===== src/rtl/palin_pkg.sv =====
// Shared definitions for the palindrome-detector feed path: FSM encoding,
// frame counter width and the default idle line level.
package palin_pkg;

  typedef enum logic [0:0] {ST_IDLE, ST_SHIFT} state_e;

  localparam int unsigned CNT_W        = 16;
  localparam logic        IDLE_BIT_DEF = 1'b0;

endpackage


===== src/rtl/palin_hold_buf.sv =====
// One-word holding register with a full flag. A load wins over a drain in the
// same cycle so a word can be swapped in while the old one leaves.
module palin_hold_buf #(
  parameter int unsigned WORD_W = 8
) (
  input  logic              clk_i,
  input  logic              rst_i,
  input  logic              load_i,
  input  logic [WORD_W-1:0] load_data_i,
  input  logic              drain_i,
  output logic [WORD_W-1:0] data_o,
  output logic              full_o
);

  logic [WORD_W-1:0] data_d, data_q;
  logic              full_d, full_q;

  always_comb begin
    data_d = data_q;
    full_d = full_q;
    if (drain_i) begin
      full_d = 1'b0;
    end
    if (load_i) begin
      data_d = load_data_i;
      full_d = 1'b1;
    end
  end

  always_ff @(posedge clk_i) begin
    if (rst_i) begin
      data_q <= '0;
      full_q <= 1'b0;
    end else begin
      data_q <= data_d;
      full_q <= full_d;
    end
  end

  assign data_o = data_q;
  assign full_o = full_q;

endmodule


===== src/rtl/palin_bit_serializer.sv =====
// Parallel-to-serial feeder for the palindrome detector: valid/ready word input,
// one bit per cycle out, with a one-word buffer so frames run back to back.
module palin_bit_serializer
  import palin_pkg::*;
#(
  parameter int unsigned WORD_W    = 8,
  parameter bit          MSB_FIRST = 1'b1,
  parameter logic        IDLE_BIT  = IDLE_BIT_DEF,
  parameter int unsigned CNT_W     = palin_pkg::CNT_W
) (
  input  logic              CLK,
  input  logic              RST,
  input  logic [WORD_W-1:0] DIN,
  input  logic              DIN_VALID,
  output logic              DIN_READY,
  output logic              SOUT,
  output logic              SOUT_VALID,
  output logic              SOUT_LAST,
  output logic              BUSY,
  output logic [CNT_W-1:0]  WORD_CNT
);

  localparam int unsigned IdxW = $clog2(WORD_W);
  localparam logic [IdxW-1:0] LastIdx = IdxW'(WORD_W - 1);

  state_e            state_d, state_q;
  logic [WORD_W-1:0] shift_d, shift_q;
  logic [IdxW-1:0]   idx_d, idx_q;
  logic [CNT_W-1:0]  cnt_d, cnt_q;

  logic              hold_full, hold_load, hold_drain;
  logic [WORD_W-1:0] hold_data;
  logic              accept, last_bit;
  logic [WORD_W-1:0] shift_adv;

  palin_hold_buf #(
    .WORD_W (WORD_W)
  ) u_hold (
    .clk_i       (CLK),
    .rst_i       (RST),
    .load_i      (hold_load),
    .load_data_i (DIN),
    .drain_i     (hold_drain),
    .data_o      (hold_data),
    .full_o      (hold_full)
  );

  assign DIN_READY = !RST && !hold_full;
  assign accept    = DIN_VALID && DIN_READY;
  assign last_bit  = (state_q == ST_SHIFT) && (idx_q == LastIdx);
  // The bit on SOUT always sits at the outgoing end of the shift register.
  assign shift_adv = MSB_FIRST ? {shift_q[WORD_W-2:0], 1'b0} : {1'b0, shift_q[WORD_W-1:1]};

  always_comb begin
    state_d    = state_q;
    shift_d    = shift_q;
    idx_d      = idx_q;
    cnt_d      = cnt_q;
    hold_load  = 1'b0;
    hold_drain = 1'b0;
    case (state_q)
      ST_IDLE: begin
        if (accept) begin
          shift_d = DIN;
          idx_d   = '0;
          state_d = ST_SHIFT;
        end
      end
      ST_SHIFT: begin
        if (last_bit) begin
          cnt_d = cnt_q + CNT_W'(1);
          idx_d = '0;
          if (hold_full) begin
            shift_d    = hold_data;
            hold_drain = 1'b1;
          end else if (accept) begin
            shift_d = DIN;
          end else begin
            shift_d = '0;
            state_d = ST_IDLE;
          end
        end else begin
          shift_d   = shift_adv;
          idx_d     = idx_q + IdxW'(1);
          hold_load = accept;
        end
      end
      default: state_d = ST_IDLE;
    endcase
  end

  always_ff @(posedge CLK) begin
    if (RST) begin
      state_q <= ST_IDLE;
      shift_q <= '0;
      idx_q   <= '0;
      cnt_q   <= '0;
    end else begin
      state_q <= state_d;
      shift_q <= shift_d;
      idx_q   <= idx_d;
      cnt_q   <= cnt_d;
    end
  end

  assign SOUT_VALID = (state_q == ST_SHIFT);
  assign SOUT       = SOUT_VALID ? (MSB_FIRST ? shift_q[WORD_W-1] : shift_q[0]) : IDLE_BIT;
  assign SOUT_LAST  = last_bit;
  assign BUSY       = (state_q == ST_SHIFT) || hold_full;
  assign WORD_CNT   = cnt_q;

endmodule


===== config.mk =====
export PLATFORM = ihp-sg13g2
export DESIGN_NAME = palin_bit_serializer
export DESIGN_NICKNAME = d
export VERILOG_FILES = /design/src/rtl/palin_pkg.sv /design/src/rtl/palin_hold_buf.sv /design/src/rtl/palin_bit_serializer.sv
export SDC_FILE = /design/constraint.sdc
export NUM_CORES = 1
export LEC_CHECK = 0
export ABC_CLOCK_PERIOD_IN_PS = 1200
export BUFFER_PORTS_ARGS = -buffer_cell sg13g2_buf_2
export CELL_PAD_IN_SITES_DETAIL_PLACEMENT = 0
export CELL_PAD_IN_SITES_GLOBAL_PLACEMENT = 1
export CORE_MARGIN = 25
export CORE_UTILIZATION = 40
export CTS_CLUSTER_DIAMETER = 80
export DETAILED_ROUTE_END_ITERATION = 10
export PLACE_DENSITY_LB_ADDON = 0.1
export SETUP_SLACK_MARGIN = 0.15
export SLEW_MARGIN = 20
export SYNTH_ARGS = -nofsm -noshare
export SYNTH_HDL_FRONTEND = slang
export SYNTH_SLANG_ARGS = --single-unit

===== constraint.sdc =====
create_clock -name CLK -period 1.2 [get_ports CLK]
set_input_delay 0.24 -clock CLK [delete_from_list [all_inputs] [get_ports CLK]]
set_output_delay 0.24 -clock CLK [all_outputs]
set_load 0.1 [all_outputs]

# Yosys cells after proc, flatten, opt, wreduce, memory -nomap -nowiden
# Cells that the tools add are included.
[totals]
out_inout_bits = 21
regBits = 37
[classes]
bitwise = 1
mux = 20
n_eq_ne = 2
add_sub_neg = 2
reduce_logical = 8
[ops]
columns = ["op", "count"]
rows = [
  ["2-to-1 mux 8 bit", 4],
  ["adder 16 x 1 -> 16 bit (second input constant)", 1],
  ["case mux 8 bit (2 select lines)", 1],
  ["2-to-1 mux 1 bit", 11],
  ["2-to-1 mux 3 bit", 2],
  ["case mux 3 bit (2 select lines)", 1],
  ["adder 3 x 1 -> 3 bit (second input constant)", 1],
  ["equality test 3 bit (second input constant)", 1],
  ["logical AND 1 bit", 3],
  ["zero test 1 bit", 2],
  ["inequality test 2 bit (second input constant)", 1],
  ["case mux 1 bit (2 select lines)", 1],
  ["AND reduction 2 bit", 1],
  ["nonzero test 2 bit", 1],
  ["logical OR 1 bit", 1],
  ["inverter 1 bit", 1],
]

# Logic depth before layout (Yosys ltp)
# Gate-level depths: netlist (run 1).
[logic_depth]
word_depth = 7
depth_mapped = 7
mapped_depth_nobuf = 5

# By module
# Synthesis (run 1) repeated with hierarchy kept, for this count alone.
[unflattened]
cells_unflattened = 225
hier_area_um2 = 3601.6
[modules_own_cells]
columns = ["module", "cells_per_inst", "instances", "area_per_inst_um2"]
rows = [
  ["palin_bit_serializer", 187, 1, 2897.6],
  ["palin_hold_buf", 38, 1, 704.0],
]

# Worst setup path before layout (run 1)
# Ideal clock, no wire load.
[synth_path]
kind = "register to register"
from = "register state_q, in the netlist SOUT_VALID"
to = "register shift_q[1]"
n_path_buf = 2
setup_slack_ns = -0.510
period_less_slack_ns = 1.710
setup_ns = 0.139
arrival_time_ns = 1.572
path_stages_with_launch = 8
cell_sequence = "dfrbpq_1 > buf_8 > nand4_1 > inv_2 > and2_1 > buf_2 > a221oi_1 > a221oi_1"
[synth_via]
elab_chain_len = 3
word_cells_on_any_way = 5
classes_between = "1 x eq/ne; 2 x mux; 1 x bitwise; 1 x reduce/logical"
[synth_rtl]
columns = ["element", "line", "rtl"]
rows = [
  ["start: declaration", "palin_bit_serializer.sv:26", "state_e state_d, state_q;"],
  ["start signal: assignment", "palin_bit_serializer.sv:99", "state_q <= state_d;"],
  ["logical AND 1 bit", "palin_bit_serializer.sv:50", "assign last_bit = (state_q == ST_SHIFT) && (idx_q == LastIdx);"],
  ["net SOUT_LAST", "palin_bit_serializer.sv:18", "output logic SOUT_LAST,"],
  ["2-to-1 mux 8 bit", "palin_bit_serializer.sv:70", "if (last_bit) begin"],
  ["case mux 8 bit (2 select lines)", "palin_bit_serializer.sv:61", "case (state_q)"],
  ["end signal: assignment", "palin_bit_serializer.sv:100", "shift_q <= shift_d;"],
  ["end: declaration", "palin_bit_serializer.sv:27", "logic [WORD_W-1:0] shift_d, shift_q;"],
]
# The timed path passes the listed nets, and every way through them passes these cells.
# A chain may end at the register's enable or synchronous reset.

# Final worst setup path (run 1)
[layout_path]
from = "register state_q, in the netlist SOUT_VALID"
to = "register shift_q[2]"
[layout_via]
elab_chain_len = 3
word_cells_on_any_way = 5
classes_between = "1 x eq/ne; 2 x mux; 1 x bitwise; 1 x reduce/logical"
[layout_rtl]
columns = ["element", "line"]
rows = [
  ["logical AND 1 bit", "palin_bit_serializer.sv:50"],
  ["2-to-1 mux 8 bit", "palin_bit_serializer.sv:70"],
  ["case mux 8 bit (2 select lines)", "palin_bit_serializer.sv:61"],
]
# Parallel ways exist; a longest one is shown, timed or not.

==> results.cfg, run 1 <==
[outcome]
outcome = finished clean

[yosys]
synth_area_leaders = dfrbpq_1 (54%), a221oi_1 (6.4%), a21oi_1 (5.4%)
post_synth.cell_area_avg_um2 = 16.5
ys_warn_count = 1
ys_ff_latch = 37
synth.largest_area_cell = dfrbpq_1
synth_area_um2 = 3390
synthCells = 205
synth_commonest_cells = dfrbpq_1 (37), nand2_1 (22), a21oi_1 (20)
synth_ff_type = dfrbpq_1
yosysTopAreaCellShare_pct = 53.5
ys_seq_area_share_pct = 53.5
synth_most_common_cell = dfrbpq_1
synthDistinctLibCells = 26

[layout]
multiInputGateArea_um2 = 1440
antenna_cells = 0
drive_gt1_share_pct = 25.7
layout.nets = 317
n_fill_cell = 447
register_area_um2 = 1830
area_growth_pct = 34.4

[timing]
rsz0062_at_grt = true
maxSlewHeadroom_pct = 91.3
min_period_ps = 1080
fin_skew_ps = 5.17
timing_hold_violations_final = 0
tightest_slew_ps = 218
drv_fanout = 0
hold_ws_ps = 187
setup_ws_ps = 122
fmax_ghz = 0.928
final-max-slew-violation-count = 0
finalCritPeriodShare_pct = 89.8
setup_violations = 0

[routing]
dr.pass1.iters = 4
drtAntennaViolNets = 0
drtIter0Drc = 48
drt-total-wl_mm = 6.52
wire_per_inst_um = 21.0
viasPerCell = 5.35
drt-metal2-wl_mm = 3.37
vias = 1664
route.metal4.wl_um = 42
drc = 0
top_layer_used = Metal4
wl_metal3_mm = 3.10

[clocking]
cts_buffers = 9
cts.sinks = 37
clkSlewWorstSetupHoldPaths_ps = 40
cts_tree = done
clock_path_buffers = 2
root_buffer = buf_4
clkLatencyLatePin_ps = 230
htreeDepth = 3

[critical_path]
rr_endpoint = shift_q[2]
ff2ff_setup_slack_ps = 120
start_kind = register
critPathKind = reg -> reg
r2r_cells = 6
crit_family = simple AND/OR/NAND/NOR gates
critical-path-slowest-cell = dfrbpq_2
path_buf_inv = 2
cp-end-kind = register
critPathMaxFanout = 8
cp_data_required_time_ps = 1280
path_cells = nand4_1 -> buf_4 -> inv_4 -> and2_2 -> a221oi_1 -> a221oi_1
max_stage_delay_ps = 200
cp_data_arrival_time_ps = 1160
rr_startpoint = SOUT_VALID
cpMostUsedCell = a221oi_1

[power]
p_clk_share_pct = 24.5
power.internal_mw = 2.11
pwr-share-seq_pct = 67.9
ir_drop_uv = 3060
swShare_pct = 17.4
comb_power_share_pct = 7.7
leakage_nw = 232
p_total_mw = 2.55
p_switching_mw = 0.443
power_density_nw_per_um2 = 560

[floorplanning]
die-area_um2 = 20200
core_area_um2 = 7930
ioPinCount = 32
die_height_um = 142
num_rows = 23
nWellTaps = 0
die_x_um = 142
start_util_pct = 42.7

[worst_hold_path]
hold_end = u_hold.data_o[6]
hold_path_depth = 3
min_from = DIN[6]
hp-class = in -> reg

[global_routing]
grt_start_max_net_pins = 9
antenna_found_initial = 0
grt_pass1_wl_mm = 10.3
grt_pass1_vias = 1766
grtUsageTotal_pct = 4.73
gr-total-overflow = 0

[run]
maxCapViolCount = 0

[place]
place_congestion = 0.491
io_buffers = 31
post-dp-hpwl_mm = 4.87
post-place-ws_ps = 13.0
metrics by stage:
stage,instances,utilization [%],setup TNS [ps],cell area [um^2]
after detailed placement,285,51.6,0,4090
after CTS,306,55.1,0,4370
after global routing,311,57.4,0,4550
after global placement,285,51.6,0,4090
after floorplan,241,-,-3280,3710
final,311,57.4,0,4550
area by class of cell:
cell class,instances,share of cell area [%]
Clock inverter,3,0.359
Clock buffer,13,3.51
Timing Repair Buffer,68,15.9
Tie cell,37,5.90
Sequential cell,37,40.3
Inverter,19,2.43
Multi-Input combinational cell,134,31.6
layout by cell type, fill, tap and decap left out, drive strengths merged:
master,n
a21oi,20
a221oi,15
and2,2
and4,1
buf,81
dfrbpq,37
inv,22
nand2,22
nand2b,1
nand3,4
nand3b,3
nand4,9
nor2,15
nor2b,1
nor3,6
nor4,5
o21ai,16
or2,1
or3,1
or4,1
tiehi,37
xnor2,10
xor2,1
kinds of logic after synthesis:
kind of cell / share of synthesized area [%]
flip-flops: 53.5
XOR/XNOR: 4.72
AO/OA/AOI/OAI: 16.1
other: 0.214
AND/OR/NAND/NOR: 18.8
buffers and inverters: 6.65
worst register-to-register path, stage delays in order (launching register included):
cell      delay [ps]
dfrbpq_2         200
nand4_1          150
buf_4            140
inv_4             40
and2_2           160
a221oi_1         100
a221oi_1         150
state kept, by name, summed over array words and instances (netlist names):
signal and flops:
WORD_CNT 16, u_hold.full_o 1, SOUT_VALID 1, shift_q 8, u_hold.data_o 8, idx_q 3
routing by layer:
metal / up-vias / global-route usage, %
Metal1: 918 / -
Metal2: 733 / 10.7
Metal3: 13 / 8.40
Metal4: 0 / 0
Metal5: - / 0
worst max path at each step:
stage	start	endpoint	slack [ps]	depth (start not counted)
3_3_place_gp	DIN_VALID	shift_q[2]	50	6
6_report	SOUT_VALID	shift_q[2]	120	6
4_1_cts	SOUT_VALID	SOUT_LAST	100	4
5_1_grt	SOUT_VALID	WORD_CNT[15]	50	6
2_1_floorplan	SOUT_VALID	shift_q[1]	-240	7
3_5_place_dp	idx_q[2]	shift_q[2]	10	6
power by group through the flow:
stage	logic [mW]	registers, mW	clock network (mW)
floorplan	0.120	1.76	0
global placement	0.175	1.75	0
detailed placement	0.176	1.75	0
CTS	0.184	1.73	0.646
global route	0.217	1.73	0.704
finish	0.195	1.73	0.624
repair_timing:
item / in CTS / in global routing
endpoints found under the setup margin: 27 / 32
hold buffers: 0 / 0
gates resized for setup: 14 / 24
pin swaps: 2 / 13
setup buffers: 5 / 5
(Power assumes the default switching activity.)
==> run 2: changes to the inputs <==
CELL_PAD_IN_SITES_DETAIL_PLACEMENT = 1   (was 0)
CELL_PAD_IN_SITES_GLOBAL_PLACEMENT = 2   (was 1)
CORE_MARGIN = 24   (was 25)
CORE_UTILIZATION = 33   (was 40)
GPL_ROUTABILITY_DRIVEN = 0   (was unset)
==> run 2 against run 1 <==
Compared with the run above:
- sequential power about the same
- critical path depth is the same
- cell count up 2.3%
- first-iteration DRC count rose to 2.5 times the previous value
- die area grew 11%
- hold slack better by 9.7 ps
- total power is 1.1% higher
- routed wire length rose by 11%
- critical path type unchanged
- critical endpoint is now WORD_CNT[12]
- largest cell class unchanged
==> results.cfg, run 2 (synthesis gave the netlist of run 1 again) <==
[outcome]
outcome = finished clean

[global_routing]
grt_pass1_vias = 1941
grt_use_metal3_pct = 7.98
antenna_found_initial = 0
gr-total-overflow = 0
grtUsagemetal2_pct = 11.5
grt_use_metal4_pct = 0
grt_pass1_wl_mm = 11.9
gr-max-usage-layer = Metal2
grtUsageTotal_pct = 4.76
grt_start_max_net_pins = 9

[floorplanning]
start_util_pct = 34.0
die_x_um = 149
nWellTaps = 0
die-area_um2 = 22300
ioPinCount = 32
core_area_um2 = 9950
die_height_um = 149
num_rows = 26

[timing]
maxSlewHeadroom_pct = 91.2
fmax_ghz = 0.935
fin_skew_ps = 6.83
setup_violations = 0
final-max-slew-violation-count = 0
drv_fanout = 0
min_period_ps = 1070
finalCritPeriodShare_pct = 89.1
tightest_slew_ps = 220
rsz0062_at_grt = true
setup_tns_ps = 0
timing_hold_violations_final = 0

[critical_path]
max_stage_delay_ps = 280
critical-path-slowest-cell = or4_1
cp_data_required_time_ps = 1310
crit_cells = 6
critPathMaxFanout = 7
path_cells = nand4_1 -> buf_4 -> or4_1 -> buf_1 -> xnor2_1 -> nor2_1
path_buf_inv = 2
cp-end-kind = register
crit_family = simple AND/OR/NAND/NOR gates
start_kind = register
r2r_cells = 6
critPathKind = reg -> reg
cp_data_arrival_time_ps = 1180

[routing]
wl_metal3_mm = 3.46
viasPerCell = 5.43
dr.pass1.iters = 4
vias = 1726
drc = 0
drtIter0Drc = 120
drt-metal2-wl_mm = 3.76
drt-total-wl_mm = 7.27
wire_per_inst_um = 22.8
route.metal4.wl_um = 43
drtAntennaViolNets = 0

[clocking]
cts.sinks = 37
clock_path_buffers = 2
cts_buffers = 9
clkLatencyLatePin_ps = 230
clkSlewWorstSetupHoldPaths_ps = 50
root_buffer = buf_4
htreeDepth = 3
cts_tree = done

[worst_hold_path]
hp-class = in -> reg
hold_path_depth = 3

[place]
post-dp-hpwl_mm = 5.40
dpl_cell_area_um2 = 4150
placedCellCount = 286
io_buffers = 31

[layout]
finalNonFillerCells = 318
design_area_um2 = 4620
drive_gt1_share_pct = 24.5
area_growth_pct = 36.6
antenna_cells = 0
post-route-util_pct = 46.5
layout.nets = 324
layout_common_cells = tiehi (37), buf_1 (37), buf_2 (30), dfrbpq_1 (24), nand2_1 (21)
largest_register_ffs = 16

[power]
p_total_mw = 2.58
leakage_nw = 323
power_density_nw_per_um2 = 557
ir_drop_uv = 4080

[run]
maxCapViolCount = 0
-- run 2: routing by layer --
layer   vias up  share of wire [%]
Metal5        -                  0
Metal4        0               0.59
Metal3       12                 48
Metal2      769                 52
Metal1      945                  -
-- run 2: path summary, 6_finish.rpt --
check                     endpoint  slack (ps)        startpoint
setup / recovery      WORD_CNT[12]         130          idx_q[0]
hold / removal    u_hold.data_o[1]         200            DIN[1]
setup reg to reg      WORD_CNT[12]         130          idx_q[0]
hold reg to reg   u_hold.data_o[7]         300  u_hold.data_o[7]
-- run 2: report_power, final --
group	switching (mW)	total (mW)	internal, mW
clock	0.312	0.632	0.320
combinational	0.133	0.215	0.0825
sequential	0.0140	1.73	1.72
-- run 2: layout make-up --
type	count	area, um^2
fillers	710	5330
multi-input cells	134	1420
inverters	19	122
tie cells	37	269
flip-flops and latches	37	1840
clock buffers	13	160
repair buffers	75	802
clock inverters	3	16.3
-- run 2: stage by stage --
step	worst slack (ps)	hold WS, ps
after floorplan	-241	278
after global placement	79.9	292
after detailed placement	43.1	296
after CTS	128	181
after global routing	71.0	185
final	131	196
-- run 2: what timing repair did --
action / CTS / global route
pin swaps: 4 / 12
gates resized for setup: 19 / 14
setup buffers: 7 / 9
cloned: 0 / 0
setup endpoints to repair: 20 / 35
hold buffers: 0 / 0
-- run 2: worst reg2reg max path, delay by kind of cell, from the launching register on --
kind,cells,stage delay (ps)
xor+xnor,1,90
buf+inv,2,230
flops,1,200
simple gates,3,430
==> run 3: changes to the inputs <==
RECOVER_POWER = 50   (was unset)
==> run 3 against run 2 <==
Compared with the run above:
- register-to-register slack got worse by 20 ps
- final area down 0.75%
- critical path depth is the same
- global-route usage unchanged
- worst setup slack worse by 16 ps
- sequential share of layout area up 0.18 points
- die area unchanged
- routed wire length down 0.54%
- largest cell class unchanged
- highest routed layer unchanged
==> results.cfg, run 3 (synthesis gave the netlist of run 1 again) <==
[clocking]
clkLatencyLatePin_ps = 230
htreeDepth = 3
cts.sinks = 37
cts_buffers = 9
cts_tree = done
clkSlewWorstSetupHoldPaths_ps = 50
clock_path_buffers = 2
root_buffer = buf_4

[layout]
layout.nets = 324
antenna_cells = 0
largest_register_ffs = 16
layout_common_cells = buf_1 (48), tiehi (37), dfrbpq_1 (27), nand2_1 (21)
design_area_um2 = 4590
area_growth_pct = 35.6
drive_gt1_share_pct = 19.5
layout_commonest_cell = buf_1

[global_routing]
grt_start_max_net_pins = 9
antenna_found_initial = 0
grt_pass1_vias = 1941
gr-total-overflow = 0
grtUsageTotal_pct = 4.76
grt_pass1_wl_mm = 11.9

[power]
leakage_nw = 325
p_total_mw = 2.57
comb_power_share_pct = 8.3
ir_drop_uv = 4040
p_clk_share_pct = 24.5
power_density_nw_per_um2 = 561
pwr-share-seq_pct = 67.2
p_switching_mw = 0.457
power.internal_mw = 2.12
swShare_pct = 17.7

[critical_path]
cp_data_required_time_ps = 1310
critPathKind = reg -> reg
startpoint = idx_q[2]
critPathMaxFanout = 7
rr_startpoint = idx_q[2]
r2r_cells = 6
start_kind = register
cp-end-kind = register
cp_data_arrival_time_ps = 1190

[floorplanning]
start_util_pct = 34.0
num_rows = 26
die-area_um2 = 22300
ioPinCount = 32
nWellTaps = 0
die_height_um = 149
die_x_um = 149
core_area_um2 = 9950

[worst_hold_path]
hp-class = in -> reg
hold_path_depth = 3
min_from = DIN[6]

[timing]
hold_ws_ps = 195
setup_violations = 0
rsz0062_at_grt = true
maxSlewHeadroom_pct = 83.0
fmax_ghz = 0.922
drv_fanout = 0
setup_tns_ps = 0
finalCritPeriodShare_pct = 90.4
final-max-slew-violation-count = 0
min_period_ps = 1080
fin_skew_ps = 7.49
tightest_slew_ps = 427
timing_hold_violations_final = 0

[routing]
drt-total-wl_mm = 7.23
drtAntennaViolNets = 0
drc = 0
vias = 1722
drtIter0Drc = 110
wire_per_inst_um = 22.7
viasPerCell = 5.42
dr.pass1.iters = 4

[outcome]
outcome = finished clean

[place]
post-dp-hpwl_mm = 5.40
dpl_cell_area_um2 = 4150
io_buffers = 31

[run]
maxCapViolCount = 0
## run 3: cell types whose count changed in the layout (fill, tap and decap cells not counted)
cell,before,now
buf_1,37,48
nor2b_2,1,0
a21oi_1,19,20
dfrbpq_1,24,27
dfrbpq_2,13,10
a21oi_2,1,0
buf_2,30,19
nor2b_1,0,1
## run 3: what timing repair did
item                                    CTS  global route
pin swaps                                 4            12
hold buffers                              0             0
setup buffers                             7             9
gates resized for setup                  19            14
endpoints found under the setup margin   20            35
## run 3: layer usage
layer   vias to the layer above  track usage (%)  wire length [um]
Metal5                        -                0                 0
Metal4                        0                0                67
Metal1                      943                -                 -
Metal2                      763             11.5              3740
Metal3                       16             7.98              3420
## run 3: layout make-up
class                      instances  area, um^2
timing repair buffer              75         782
inverter                          19         122
clock inverter                     3        16.3
clock buffer                      13         160
fill                             713        5360
tie                               37         269
sequential                        37        1830
multi-input combinational        134        1410
## run 3: through the flow
| step | setup WS (ps) | util, % | instances |
|---|---|---|---|
| after CTS | 128 | 44.9 | 309 |
| after detailed placement | 43.1 | 41.7 | 286 |
| final | 115 | 46.1 | 318 |
| after floorplan | -241 | - | 241 |
| after global placement | 79.9 | 41.7 | 286 |
| after global routing | 40.8 | 46.1 | 318 |
## run 3: critical path: stages, from the launching register on
cell,delay [ps]
dfrbpq_1,210
nand4_1,100
buf_4,130
or4_1,280
buf_1,100
xnor2_1,90
nor2_1,50
## run 3: worst paths after layout
path / slack (ps) / to
worst max register to register: 120 / WORD_CNT[12]
worst min-delay path: 190 / u_hold.data_o[6]
worst min register to register: 300 / u_hold.data_o[7]
worst max-delay path: 120 / WORD_CNT[12]
## run 3: power groups by stage
stage	registers, mW	clock network (mW)	logic [mW]
after floorplan	1.76	0	0.120
after global placement	1.75	0	0.187
after detailed placement	1.75	0	0.188
after CTS	1.73	0.661	0.207
after global routing	1.73	0.729	0.238
final	1.73	0.631	0.214
